<file path="src/rtl/mpc_pkg.sv">
// ============================================================================
//  Module   : mpc_pkg
//  Purpose  : Shared widths, opcode encodings and sequencer state type for
//             the mpc operation unit and its microprogram sequencer.
//  Revision : 1.0  initial release
// ============================================================================
`default_nettype none

package mpc_pkg;

    // Instruction and result widths of the mpc operation unit
    localparam int MPC_IW = 18;
    localparam int MPC_OW = 9;

    // Opcode encodings carried in instr[17:16]
    localparam logic [1:0] OP_00 = 2'b00;
    localparam logic [1:0] OP_01 = 2'b01;
    localparam logic [1:0] OP_10 = 2'b10;
    localparam logic [1:0] OP_11 = 2'b11;

    // Sequencer states
    typedef enum logic [2:0] {
        IDLE  = 3'd0,
        ISSUE = 3'd1,
        EXEC  = 3'd2,
        WAIT  = 3'd3,
        DONE  = 3'd4
    } state_t;

endpackage : mpc_pkg

`default_nettype wire

</file>
<file path="src/rtl/mpc_seq_pmem.sv">
// ============================================================================
//  Module   : mpc_seq_pmem
//  Purpose  : DEPTH x IW program store, synchronous write, asynchronous read.
//             Contents are never reset.
//  Revision : 1.0  initial release
// ============================================================================
`default_nettype none

module mpc_seq_pmem #(
    parameter int AW    = 4,
    parameter int DEPTH = 2**AW,
    parameter int IW    = 18
) (
    input  logic          clk,
    input  logic          i_we,
    input  logic [AW-1:0] i_wr_addr,
    input  logic [IW-1:0] i_wr_data,
    input  logic [AW-1:0] i_rd_addr,
    output logic [IW-1:0] o_rd_data
);

    logic [IW-1:0] r_mem [DEPTH];

    // Write port: one word per cycle when enabled
    always_ff @(posedge clk) begin
        if (i_we) begin
            r_mem[i_wr_addr] <= i_wr_data;
        end
    end

    assign o_rd_data = r_mem[i_rd_addr];

endmodule : mpc_seq_pmem

`default_nettype wire

</file>
<file path="src/rtl/mpc_seq.sv">
// ============================================================================
//  Module   : mpc_seq
//  Purpose  : Microprogram sequencer for the mpc operation unit. Runs a
//             loaded program one instruction at a time (ISSUE/EXEC/WAIT) and
//             hands each result downstream on a valid/ready handshake.
//  Options  : MPC_SEQ_ACC_EN adds o_acc_sum, a 16-bit wrapping sum of all
//             accepted results of the current run.
//  Revision : 1.0  initial release
// ============================================================================
`default_nettype none

module mpc_seq
    import mpc_pkg::*;
#(
    parameter int AW    = 4,
    parameter int DEPTH = 2**AW,
    parameter int IW    = MPC_IW,
    parameter int OW    = MPC_OW
) (
    input  logic          clk,
    input  logic          rst_n,
`ifdef MPC_SEQ_ACC_EN
    output logic [15:0]   o_acc_sum,
`endif
    input  logic          i_prog_we,
    input  logic [AW-1:0] i_prog_addr,
    input  logic [IW-1:0] i_prog_data,
    input  logic [AW:0]   i_prog_len,
    input  logic          i_start,
    output logic          o_busy,
    output logic          o_done,
    output logic [IW-1:0] o_mpc_instr,
    input  logic [OW-1:0] i_mpc_out,
    output logic          o_res_valid,
    input  logic          i_res_ready,
    output logic [OW-1:0] o_res_data,
    output logic [AW-1:0] o_res_idx
);

    state_t        r_state;
    logic [AW-1:0] r_pc;
    logic [AW:0]   r_len_q;
    logic [IW-1:0] r_mpc_instr;
    logic          r_res_valid;
    logic [OW-1:0] r_res_data;
    logic [AW-1:0] r_res_idx;
    logic          r_busy;
    logic          r_done;
`ifdef MPC_SEQ_ACC_EN
    logic [15:0]   r_acc_sum;
`endif

    logic          w_we;
    logic [IW-1:0] w_rd_data;
    logic [AW:0]   w_len_clamped;
    logic          w_last;

    // The store is only writable while no program is running
    assign w_we = i_prog_we && (r_state == IDLE);

    // Lengths beyond the store size run the whole store
    assign w_len_clamped = (i_prog_len > (AW+1)'(DEPTH)) ? (AW+1)'(DEPTH) : i_prog_len;

    // Final instruction of the run; pc never wraps past it
    assign w_last = ({1'b0, r_pc} == (r_len_q - (AW+1)'(1)));

    mpc_seq_pmem #(
        .AW    (AW),
        .DEPTH (DEPTH),
        .IW    (IW)
    ) u_pmem (
        .clk       (clk),
        .i_we      (w_we),
        .i_wr_addr (i_prog_addr),
        .i_wr_data (i_prog_data),
        .i_rd_addr (r_pc),
        .o_rd_data (w_rd_data)
    );

    // Sequencer FSM with all outputs registered
    always_ff @(posedge clk) begin
        if (!rst_n) begin
            r_state     <= IDLE;
            r_pc        <= '0;
            r_len_q     <= '0;
            r_mpc_instr <= '0;
            r_res_valid <= 1'b0;
            r_res_data  <= '0;
            r_res_idx   <= '0;
            r_busy      <= 1'b0;
            r_done      <= 1'b0;
`ifdef MPC_SEQ_ACC_EN
            r_acc_sum   <= '0;
`endif
        end else begin
            r_done <= 1'b0;
            unique case (r_state)
                IDLE: begin
                    if (i_start) begin
                        r_pc   <= '0;
                        r_busy <= 1'b1;
`ifdef MPC_SEQ_ACC_EN
                        r_acc_sum <= '0;
`endif
                        if (i_prog_len == '0) begin
                            // Empty program: straight to the done pulse
                            r_state <= DONE;
                            r_done  <= 1'b1;
                        end else begin
                            r_len_q <= w_len_clamped;
                            r_state <= ISSUE;
                        end
                    end
                end
                ISSUE: begin
                    r_mpc_instr <= w_rd_data;
                    r_state     <= EXEC;
                end
                EXEC: begin
                    // mpc has had a full cycle to settle on r_mpc_instr
                    r_res_data  <= i_mpc_out;
                    r_res_idx   <= r_pc;
                    r_res_valid <= 1'b1;
                    r_state     <= WAIT;
                end
                WAIT: begin
                    if (i_res_ready) begin
                        r_res_valid <= 1'b0;
`ifdef MPC_SEQ_ACC_EN
                        r_acc_sum <= r_acc_sum + 16'(r_res_data);
`endif
                        if (w_last) begin
                            r_state <= DONE;
                            r_done  <= 1'b1;
                        end else begin
                            r_pc    <= r_pc + AW'(1);
                            r_state <= ISSUE;
                        end
                    end
                end
                DONE: begin
                    r_busy  <= 1'b0;
                    r_state <= IDLE;
                end
                default: begin
                    r_busy  <= 1'b0;
                    r_state <= IDLE;
                end
            endcase
        end
    end

    assign o_busy      = r_busy;
    assign o_done      = r_done;
    assign o_mpc_instr = r_mpc_instr;
    assign o_res_valid = r_res_valid;
    assign o_res_data  = r_res_data;
    assign o_res_idx   = r_res_idx;
`ifdef MPC_SEQ_ACC_EN
    assign o_acc_sum   = r_acc_sum;
`endif

endmodule : mpc_seq

`default_nettype wire

</file>
<file path="config.mk">
export PLATFORM = ihp-sg13g2
export DESIGN_NAME = mpc_seq
export DESIGN_NICKNAME = d
export VERILOG_FILES = /design/src/rtl/mpc_pkg.sv /design/src/rtl/mpc_seq_pmem.sv /design/src/rtl/mpc_seq.sv
export SDC_FILE = /design/constraint.sdc
export NUM_CORES = 1
export LEC_CHECK = 0
export BUFFER_PORTS_ARGS = -buffer_cell sg13g2_buf_2
export CAP_MARGIN = 20
export CORE_ASPECT_RATIO = 1.4
export CORE_UTILIZATION = 60
export CTS_BUF_LIST = sg13g2_buf_2
export DETAILED_ROUTE_END_ITERATION = 8
export GPL_ROUTABILITY_DRIVEN = 0
export GPL_TIMING_DRIVEN = 0
export PLACE_DENSITY_LB_ADDON = 0.1
export SLEW_MARGIN = 40
export SYNTH_ARGS = -nofsm -noshare
export SYNTH_HDL_FRONTEND = slang
export SYNTH_SLANG_ARGS = --single-unit
</file>
<file path="constraint.sdc">
create_clock -name clk -period 2.15 [get_ports clk]
set_input_delay 0.43 -clock clk [delete_from_list [all_inputs] [get_ports clk]]
set_output_delay 0.43 -clock clk [all_outputs]
set_load 0.005 [all_outputs]
</file>
* After elaboration in Yosys (flattened, before gate mapping)
Memory sizes are Yosys's and may differ from the RTL's. A register that Yosys moved wholly into a read port is not among the register bits. Index checks and enable logic that the tools add are counted.
Word-level totals: register bits 28, latch bits 0, memory bits (writable) 288, memory bits (read-only) 0, bits of input ports 41, output and inout bits 34, logic and storage cells 54, memories kept 1
Cells by class: add/subtract/negate cells 2, $mul 0, div/mod/pow operators 0, order comparisons 1, equality and inequality tests 7, shift-type cells 0, multiplexer cells 21, bitwise operators 2, reduce and logical (&&, ||, !) cells 12
Memories:
- u_pmem.r_mem | words 16, bits a word 18, read ports 1, clocked after Yosys merged registers in 1, write ports 1, line mpc_seq_pmem.sv:22 | logic [IW-1:0] r_mem [DEPTH];
Operator list (number):
- 2-to-1 mux 3 bit | 4
- 2-to-1 mux 4 bit | 3
- one-hot mux 3 bit (4 select lines) | 1
- 2-to-1 mux 1 bit | 8
- one-hot mux 4 bit (2 select lines) | 1
- == test 3 x 2 -> 1 bit, second input constant | 2
- inequality test 2 bit, second input constant | 3
- one-hot mux 1 bit (2 select lines) | 3
- AND reduction 2 bit | 3
- == test 4 x 5 -> 1 bit | 1
- > comparator 5 bit, second input constant | 1
- logical NOT 5 bit | 1
- 2-to-1 mux 5 bit | 1
- subtractor 5 x 1 -> 5 bit, second input constant | 1
- adder 4 x 1 -> 4 bit, second input constant | 1
- AND reduction 4 bit | 1
- nonzero test 2 bit | 2
- == test 3 x 1 -> 1 bit, second input constant | 1
- logical NOT 3 bit | 1
- AND reduction 3 bit | 1
- OR reduction 3 bit | 1
- inverter 1 bit | 2
- logical AND 1 bit | 1
- logical NOT 1 bit | 1

* Depth between registers and ports, before layout
Gate-level depths: netlist of the first run.
word-level depth 5, depth in mapped cells 10, depth with buffers taken out 6

* Cells and area by module
From an unflattened synthesis of the first run, not the netlist that was laid out.
Unflattened totals: cell total of the unflattened synthesis 1072, area total of the unflattened synthesis 28433.9 um^2
Modules (own cells, without submodules):
- mpc_seq_pmem | instances 1, cells each 825, area an instance 24344.3 um^2, sequential area each 14108.8 um^2
- mpc_seq | instances 1, cells each 247, area an instance 4089.6 um^2, sequential area each 2253.5 um^2

* Least setup slack after synthesis of the first run
No wires, ideal clock.
path type input to register, from input port i_prog_we, to memory u_pmem.r_mem[2][10], library setup time 118 ps, arrival 1229 ps, data required time 2032 ps, slack 803 ps, stages on the path 7, buffers on the path 2, path through and3_2 nor2b_2 nor2b_2 nand3b_1 buf_4 buf_16 mux2_1
On the way: word-level cells in the longest chain between the ends 3
RTL lines:
- start: declaration | line mpc_seq.sv:25 | input logic i_prog_we,
- logical AND 1 bit | line mpc_seq.sv:59 | assign w_we = i_prog_we && (r_state == IDLE);
- 2-to-1 mux 1 bit | line mpc_seq_pmem.sv:26 | if (i_we) begin
- 2-to-1 mux 1 bit (not written as such) | line mpc_seq_pmem.sv:27 | r_mem[i_wr_addr] <= i_wr_data;
- end: declaration | line mpc_seq_pmem.sv:22
No other way between the ends.

* Worst setup path after layout of the first run
from register r_state[0], to memory u_pmem.r_mem[8][7]
On the way: word-level cells in the longest chain between the ends 4
RTL lines:
- start: declaration | line mpc_seq.sv:40 | state_t r_state;
- start signal: assignment | line mpc_seq.sv:83 | r_state <= IDLE;
- start signal: assignment | line mpc_seq.sv:107 | r_state <= DONE;
- start signal: assignment | line mpc_seq.sv:111 | r_state <= ISSUE;
- logical NOT 3 bit | line mpc_seq.sv:59
- logical AND 1 bit | line mpc_seq.sv:59
- 2-to-1 mux 1 bit | line mpc_seq_pmem.sv:26
- 2-to-1 mux 1 bit (not written as such) | line mpc_seq_pmem.sv:27
No other way between the ends.

==> results of run 1 <==
==> final cells by class <==
type,instances,share of cell area [%]
clock buffer,97,2.69
clock inverter,28,0.482
sequential,334,50.0
inverter,3,0.0499
buffer,110,3.79
timing repair buffer,139,3.55
multi-input combinational,597,32.0
tie,334,7.41
==> cells in the mapped netlist (all sizes together) <==
| library cell | count | area [um^2] |
|---|---|---|
| nor4 | 3 | 32.7 |
| buf | 110 | 1240 |
| tiehi | 1 | 7.26 |
| a221oi | 2 | 29.0 |
| nand2b | 8 | 72.6 |
| nand2 | 60 | 435 |
| and2 | 3 | 27.2 |
| a21oi | 25 | 232 |
| nand3b | 10 | 127 |
| o21ai | 10 | 90.7 |
| and4 | 1 | 14.5 |
| xnor2 | 1 | 14.5 |
| or3 | 2 | 25.4 |
| nand3 | 20 | 181 |
| nor3 | 3 | 27.2 |
| nand4 | 3 | 32.7 |
| and3 | 1 | 12.7 |
| mux4 | 72 | 2740 |
| nor2 | 19 | 142 |
| mux2 | 328 | 5950 |
| inv | 3 | 16.3 |
| a22oi | 19 | 206 |
| nor2b | 7 | 70.8 |
| dfrbpq | 334 | 16400 |
==> kinds of logic after synthesis <==
kind of cell | synth area share, %
buf+inv | 4.47
compound gates | 1.99
other cells | 0.0258
flops | 58.2
simple gates | 4.28
mux | 30.9
xor+xnor | 0.0517
==> how the worst max path moves through the flow <==
stage | startpoint | end | depth (start not counted) | slack, ps
final | r_state[0] | u_pmem.r_mem[8][7] | 11 | 120
after global routing | r_state[0] | u_pmem.r_mem[14][12] | 11 | 0.8
after CTS | r_state[0] | u_pmem.r_mem[1][14] | 12 | 3
after detailed placement | r_pc[0] | o_mpc_instr[1] | 10 | -430
after global placement | rst_n | o_mpc_instr[6] | 7 | 360
after floorplan | i_prog_we | u_pmem.r_mem[2][10] | 7 | 800
==> registers in the layout, indices dropped and copies added, names as in the netlist <==
name and flops:
o_done 1, r_len_q 5, o_res_idx 4, r_state 3, o_busy 1, u_pmem.r_mem 288
o_res_data 9, r_pc 4, o_mpc_instr 18, o_res_valid 1
==> per-layer routing <==
layer,wire length [um],track usage (%)
Metal2,32000,31.3
Metal4,1490,0.291
Metal3,21400,16.1
Metal5,21,0
==> repair_timing <==
| action | in CTS | in global routing |
|---|---|---|
| hold buffers | 0 | 0 |
| resized for setup | 12 | 15 |
| endpoints found under the setup margin | 53 | 91 |
==> placed cells by master (no fill, tap or decap) <==
cell,netlist,routed
dfrbpq_1,334,334
tiehi,1,334
mux2_1,328,328
buf_2,19,192
buf_1,64,125
mux4_1,72,72
nand2_1,60,60
inv_1,3,30
a21oi_1,24,24
nand3_1,20,20
a22oi_1,19,19
nor2_1,18,18
buf_8,13,13
buf_4,11,13
nand3b_1,10,10
o21ai_1,10,10
nand2b_1,8,8
nor2b_1,5,5
buf_16,3,3
nor4_1,3,3
and2_1,3,3
nand4_1,3,3
nor2b_2,2,2
or3_1,2,2
nor3_1,3,2
a221oi_1,2,2
nor2_2,1,1
and3_2,1,1
nor3_2,0,1
and4_1,1,1
xnor2_1,1,1
a21oi_2,1,1
inv_4,0,1
==> report_power, final <==
part           switching (mW)  total [mW]  internal (mW)
logic                   0.608        1.75           1.15
clock network            1.50        2.42          0.925
registers               0.508        10.8           10.3
==> per-stage QoR <==
step,worst slack [ps],util [%]
CTS,2.55,70.7
detailed placement,-433,68.4
finish,118,70.8
global placement,360,67.1
floorplan,803,-
global route,0.784,70.8
==> critical path, delay by kind of cell, from the launching register on <==
| kind | cells | cell delay, ps |
|---|---|---|
| flops | 1 | 200 |
| simple gates | 4 | 630 |
| mux | 1 | 200 |
| buf+inv | 6 | 890 |
==> metrics.yaml, run 1 <==
n_antenna_cell: 0
gr-total-overflow: 0
reg2reg_from: "r_state[0]"
vias_per_cell: 5.88
critPathArrivalTime_ps: 2410
p_total_mw: 15.0
cts.sinks: 334
multi_input_area_um2: 10500
drc: 0
min_period_ps: 2030
grt_max_degree: 17
fin_cells: 1642
required_ps: 2530
drv_cap: 0
crit_chain: "buf_8 -> nor2_2 -> buf_8 -> and3_2 -> nand3b_1 -> or3_1 -> buf_4 -> buf_1 -> buf_4 -> buf_1 -> mux2_1"
areaGrowthSynthToFinish_pct: 16.5
cts.clk_slew.worst_paths_ps: 60
synth_cell_types: 31
crit_fanout: 8
postPlaceCellArea_um2: 31600
dr.pass1.iters: 5
cts_buffer_depth: 3
grt_pass1_vias: 10300
worstSetupEndpointType: "flip-flop"
dp_cells: 1517
io_buffers: 54
post-cts-setup-buffers: 0
grt_pass1_wl_um: 80800
period_share_pct: 94.5
leakage_nw: 1040
hold_path_startpoint: "i_mpc_out[8]"
finalHoldViolations: 0
cts_buffers: 89
die_h_um: 291
setup_tns_ps: 0
fin_skew_ps: 22.3
rows: 67
fillers: 1969
worst_pin_slew_ps: 573
path_class: "reg -> reg"
vias: 9662
status: "finished, violations left"
syn_avg_cell_area_um2: 26.9
final_cell_area_um2: 32700
slew_headroom_pct: 77.2
r2r_setup_slack_ps: 120
setup_viol: 0
holdPathEnd: "o_res_data[8]"
cp_slowest_cell: "buf_1"
startpoint_type: "flip-flop"
syn_area_um2: 28100
ir_worst_vdd_mv: 9.18
hpwl_um: 42900
htree_levels: 4
ys_seq_elements: 334
ant_nets: 0
r2r-end: "u_pmem.r_mem[8][7]"
reg2reg_depth: 11
rsz0062_at_grt: "false"
taps: 0
nNetsFinal: 1649
drive_above_1_share_pct: 13.9
cts_tree: "built"
core_um2: 46200
drv_fanout: 1
antenna_found_initial: 1
power_density_nw_per_um2: 458
violations: "fanout limit"
drt_wl_total_um: 54900
wl_per_cell_um: 33.4
slowest_delay_ps: 260
hp-class: "in -> reg"
die_area_um2: 63400
die_w_um: 218
first_iter_violations: 472
track_usage_pct: 11.5
clock_latency_ps: 520
netlist_instances: 1045
slew_violations: 0
worst_hold_path.num_cells: 3
whs_ps: 105
initial_core_util_pct: 60.8
root_buffer: "buf_2"
seq_area_um2: 16400
ys_seq_area_share_pct: 58.2
max_freq_mhz: 492
yosysWarnings: 1
ioPinCount: 75
(Power assumes the default switching activity.)
==> run 2: changes to the inputs <==
Settings changed: CORE_MARGIN set to 25, SYNTH_HIERARCHICAL set to 1.
==> run 2 against run 1 <==
The run still ends with fanout limit unresolved. Cell count rose by 1.9%. First-iteration DRC count rose by 36%. Worst hold slack got worse by 9.8 ps. Critical endpoint is now o_mpc_instr[5]. Utilization rose by 0.64 points. Global-route usage fell by 0.78 points. Register-to-register slack got worse by 20 ps. Combinational power barely moved. Die area rose by 13%. Fmax fell by 0.95%. Sequential power barely moved.
==> metrics.yaml, run 2 <==
dr.pass1.iters: 5
initial_core_util_pct: 61.2
drv_cap: 0
yosysMostFrequentCell: "dfrbpq_1"
cp_slowest_cell: "buf_1"
gr-total-overflow: 0
metal2_usage_pct: 29.0
power_frac_clock_pct: 16.0
hpwl_um: 43800
busiest_layer: "Metal2"
drc: 0
rows: 67
swShare_pct: 17.6
drive_above_1_share_pct: 16.4
antenna_found_initial: 1
max_freq_mhz: 488
r2r_setup_slack_ps: 100
setup_viol: 0
status: "finished, violations left"
cp.buffers_inverters: 4
drt_wl_total_um: 58400
synth_area_leaders: "dfrbpq_1 58%, mux2_1 17%, mux4_1 9.6%"
wl_per_cell_um: 34.9
netSwitchingPower_mw: 2.64
fin_cells: 1674
critPathArrivalTime_ps: 2440
crit_fanout: 8
leakage_nw: 1040
drv_fanout: 1
grt_pass1_wl_um: 85200
ir_worst_vdd_mv: 3.62
finalHoldViolations: 0
worstSetupEndpointType: "flip-flop"
largest-register: "u_pmem/r_mem"
hp-class: "in -> reg"
taps: 0
violations: "fanout limit"
fillers: 1960
io_buffers: 52
min_period_ps: 2050
ys_seq_area_share_pct: 57.5
setup_ws_ps: 98.8
die_area_um2: 72000
die_w_um: 234
slew_violations: 0
use_metal3_pct: 15.1
final_cell_mix: "334 x dfrbpq_1, 334 x tiehi, 270 x mux2_1, 198 x buf_2, 107 x buf_1"
cts_buffer_depth: 3
cts_buffers: 89
n_antenna_cell: 0
grt_pass1_vias: 10600
cts.sinks: 334
path_class: "reg -> reg"
cts_tree: "built"
cts.clk_slew.worst_paths_ps: 50
htree_levels: 4
setup_tns_ps: 0
syn_area_um2: 28400
pwr-share-comb_pct: 11.8
power_density_nw_per_um2: 453
track_usage_pct: 10.7
vias_per_cell: 6.11
period_share_pct: 95.4
fin_skew_ps: 17.6
yosysWarnings: 4
crit_chain: "buf_1 -> buf_2 -> buf_4 -> buf_1 -> mux4_1 -> a22oi_1 -> nand2_1 -> nand2_1 -> a21oi_1"
ioPinCount: 75
syn_avg_cell_area_um2: 26.5
largest_register_ffs: 288
ys_top_cells_by_count: "334 x dfrbpq_1, 270 x mux2_1, 72 x mux4_1"
slew_headroom_pct: 76.8
dp_cells: 1548
core_um2: 46400
root_buffer: "buf_2"
ant_nets: 0
first_iter_violations: 642
die_h_um: 308
rsz0062_at_grt: "false"
worst_pin_slew_ps: 582
synth_cell_types: 36
slowest_delay_ps: 460
startpoint_type: "flip-flop"
clock_latency_ps: 510
synthFlopType: "dfrbpq_1"
netlist_instances: 1072
dp_slack_ps: -222
metal4_usage_pct: 0.279
ys_seq_elements: 334
required_ps: 2540
vias: 10200
yosysTopAreaCell: "dfrbpq_1"
power_frac_seq_pct: 72.2
areaGrowthSynthToFinish_pct: 16.7
nNetsFinal: 1688
synth_top_cell_area_share_pct: 57.5
grt_max_degree: 17
internal-power_mw: 12.4
crit_family: "buffers and inverters"
## run 2: changes by cell type in the layout (fill, tap and decap cells not counted), sizes merged, moves of 2 or more
cell	previous run	this run
mux2	328	288
nand2b	8	45
a21oi	25	44
a22oi	19	37
nand3	20	3
nor3	3	13
dlygate4sd3	0	8
o21ai	10	4
nand4	3	8
inv	31	28
and2	3	5
buf	346	348
nand2	60	58
or3	2	0
## run 2: cell families after synthesis
kind of cell              Yosys count  synth area share [%]
AOI/OAI and AO/OA                  88                  3.11
xor gates and xnor gates            3                 0.153
buffers and inverters             114                  5.58
DFF                               334                  57.5
muxes                             360                  28.1
other                               2                0.0510
and+or+nand+nor                   171                  5.42
## run 2: per-stage QoR
step | util, % | power (mW) | hold slack (ps) | area (um^2)
5_1_grt | 71.5 | 15.5 | 1.94 | 33200
3_5_place_dp | 68.9 | 12.7 | 290 | 32000
6_report | 71.5 | 15.0 | 94.9 | 33200
2_1_floorplan | - | 12.2 | 275 | 30800
3_3_place_gp | 67.4 | 12.6 | 280 | 31300
4_1_cts | 71.1 | 15.0 | 46.8 | 33000
## run 2: timing repair
item | in CTS | in global routing
pin swaps | 0 | 0
endpoints found under the hold margin | 0 | 8
setup endpoints to repair | 143 | 94
hold buffers | 0 | 8
resized for setup | 33 | 9
cloned | 0 | 0
setup buffers | 0 | 0
## run 2: path summary, 6_finish.rpt
check	from	end	cells past startpoint
max reg2reg	r_pc[2]	o_mpc_instr[5]	9
min	i_mpc_out[4]	o_res_data[4]	3
min reg2reg	o_busy	o_busy	2
max	r_pc[2]	o_mpc_instr[5]	9
## run 2: worst min-delay path: stages
cell and delay (ps):
buf_2 60, nand2_1 30, a21oi_1 60
## run 2: routing by layer
metal | vias up | wire length (um)
Metal5 | - | 14
Metal2 | 4904 | 33100
Metal4 | 2 | 2120
Metal3 | 250 | 23200
Metal1 | 5069 | -
## run 2: area by class of cell
type,instances,area (um^2),share of cell area [%]
multi-input combinational,622,10500,31.6
inverter,7,39.9,0.120
tie,334,2420,7.30
buffer,107,1550,4.66
clock buffer,97,880,2.65
sequential,334,16400,49.3
timing repair buffer,152,1340,4.05
clock inverter,21,116,0.350
## run 2: power by group through the flow
| stage | logic [mW] | clock network (mW) | registers [mW] |
|---|---|---|---|
| after floorplan | 1.39 | 0 | 10.8 |
| after global routing | 1.93 | 2.68 | 10.9 |
| after detailed placement | 1.74 | 0 | 11.0 |
| after global placement | 1.66 | 0 | 10.9 |
| after CTS | 1.76 | 2.38 | 10.8 |
| final | 1.78 | 2.40 | 10.8 |
==> run 3: changes to the inputs <==
==> constraint.sdc (replaced) <==
create_clock -name clk -period 2.15 [get_ports clk]
set_input_delay 0.5375 -clock clk [delete_from_list [all_inputs] [get_ports clk]]
set_output_delay 0.5375 -clock clk [all_outputs]
set_load 0.005 [all_outputs]
==> run 3 against run 2 <==
The flow still finishes with violations (fanout limit). Sequential cell count is the same. Sequential share of layout area rose by 0.19 points. Fmax up 0.55%. Via count fell by 0.51%. Global-route usage is the same. Critical path depth stayed put. Non-clock buffer count down 8. Cell area fell by 0.39%. Power shrank 0.11%. First-iteration DRC count fell by 8.9%. Clock power is essentially flat. Die area did not move. Highest routed layer unchanged.
==> metrics.yaml, run 3 (synthesis gave the netlist of run 2 again) <==
status: "finished, violations left"
violations: "fanout limit"
grt_max_degree: 17
areaGrowthSynthToFinish_pct: 16.3
core_um2: 46400
startpoint_type: "flip-flop"
r2r-end: "o_mpc_instr[5]"
crit_fanout: 8
die_w_um: 234
reg2reg_depth: 9
vias: 10200
antenna_found_initial: 1
dr.pass1.iters: 5
drc: 0
ir_worst_vdd_mv: 3.59
track_usage_pct: 10.7
largest-register: "u_pmem/r_mem"
dp_slack_ps: -330
p_total_mw: 15.0
r2r_setup_slack_ps: 110
hpwl_um: 43800
gr-total-overflow: 0
slew_headroom_pct: 77.7
fin_skew_ps: 16.8
cts_buffers: 89
hold_path_startpoint: "i_mpc_out[6]"
worstSetupEndpointType: "flip-flop"
cts.sinks: 334
root_buffer: "buf_2"
clock_latency_ps: 520
drt_wl_total_um: 58100
cts.hold.buffers_added: 0
final_cell_area_um2: 33100
die_area_um2: 72000
cts_buffer_depth: 3
period_share_pct: 94.9
largest_register_ffs: 288
wl_per_cell_um: 34.9
cts_tree: "built"
n_antenna_cell: 0
final_cell_mix: "334 x dfrbpq_1, 334 x tiehi, 270 x mux2_1, 198 x buf_2, 107 x buf_1"
grt_pass1_vias: 10600
htree_levels: 4
utilization_pct: 71.2
required_ps: 2540
worst_pin_slew_ps: 559
holdPathEnd: "o_res_data[6]"
power_density_nw_per_um2: 454
finalHoldViolations: 0
postPlaceCellArea_um2: 32000
first_iter_violations: 585
io_buffers: 52
rsz0062_at_grt: "false"
ant_nets: 0
die_h_um: 308
initial_core_util_pct: 61.2
dp_cells: 1548
rows: 67
max_freq_mhz: 490
fin_cells: 1666
vias_per_cell: 6.11
setup_ws_ps: 110
grt_pass1_wl_um: 85200
slew_violations: 0
path_class: "reg -> reg"
leakage_nw: 1040
drv_cap: 0
whs_ps: 183
drv_fanout: 1
setup_viol: 0
worst_hold_path.num_cells: 3
ioPinCount: 75
taps: 0
drive_above_1_share_pct: 16.5
nNetsFinal: 1680
min_period_ps: 2040
cts.clk_slew.worst_paths_ps: 60
reg2reg_from: "r_pc[2]"
setup_tns_ps: 0
hp-class: "in -> reg"
critPathArrivalTime_ps: 2430
fillers: 1973
## run 3: worst max-delay path: stages, from the launching register on
cell and delay (ps):
dfrbpq_1 200, buf_1 180, buf_2 130, buf_4 110, buf_1 440, mux4_1 360, a22oi_1 180, nand2_1 160
nand2_1 70, a21oi_1 70
## run 3: final cells by class
class                   count  area [um^2]  share of cell area, %
flip-flops and latches    334        16400                   49.5
multi-input cells         622        10500                   31.7
tie cells                 334         2420                   7.33
plain buffers             107         1550                   4.68
repair buffers            144         1210                   3.67
clock buffers              97          880                   2.66
clock inverters            21          116                  0.351
inverters                   7         39.9                  0.121
## run 3: worst max-delay path by stage
stage,to,cells after the start,slack [ps],startpoint
floorplan,u_pmem/r_mem[13][10],6,750,i_prog_we
global placement,o_mpc_instr[14],7,410,r_pc[3]
detailed placement,u_pmem/r_mem[14][13],9,-330,i_prog_we
CTS,u_pmem/r_mem[8][10],9,4,r_state[2]
global route,o_mpc_instr[5],9,20,r_pc[2]
finish,o_mpc_instr[5],9,110,r_pc[2]
## run 3: power by group
| part | switching, mW | total [mW] | internal [mW] |
|---|---|---|---|
| clock network | 1.49 | 2.40 | 0.913 |
| registers | 0.511 | 10.8 | 10.3 |
| logic | 0.631 | 1.77 | 1.13 |
| total | 2.63 | 15.0 | 12.4 |
## run 3: timing repair
| item | 4_1_cts | 5_1_grt |
|---|---|---|
| setup buffers | 0 | 0 |
| endpoints found under the setup margin | 143 | 94 |
| hold endpoints to repair | 0 | 0 |
| resized for setup | 33 | 9 |
## run 3: layer usage
layer | routed length (um) | global-route usage [%] | up-vias
Metal5 | 44 | 0 | -
Metal2 | 32700 | 29.0 | 4832
Metal3 | 23000 | 15.1 | 283
Metal1 | - | - | 5052
Metal4 | 2330 | 0.279 | 6
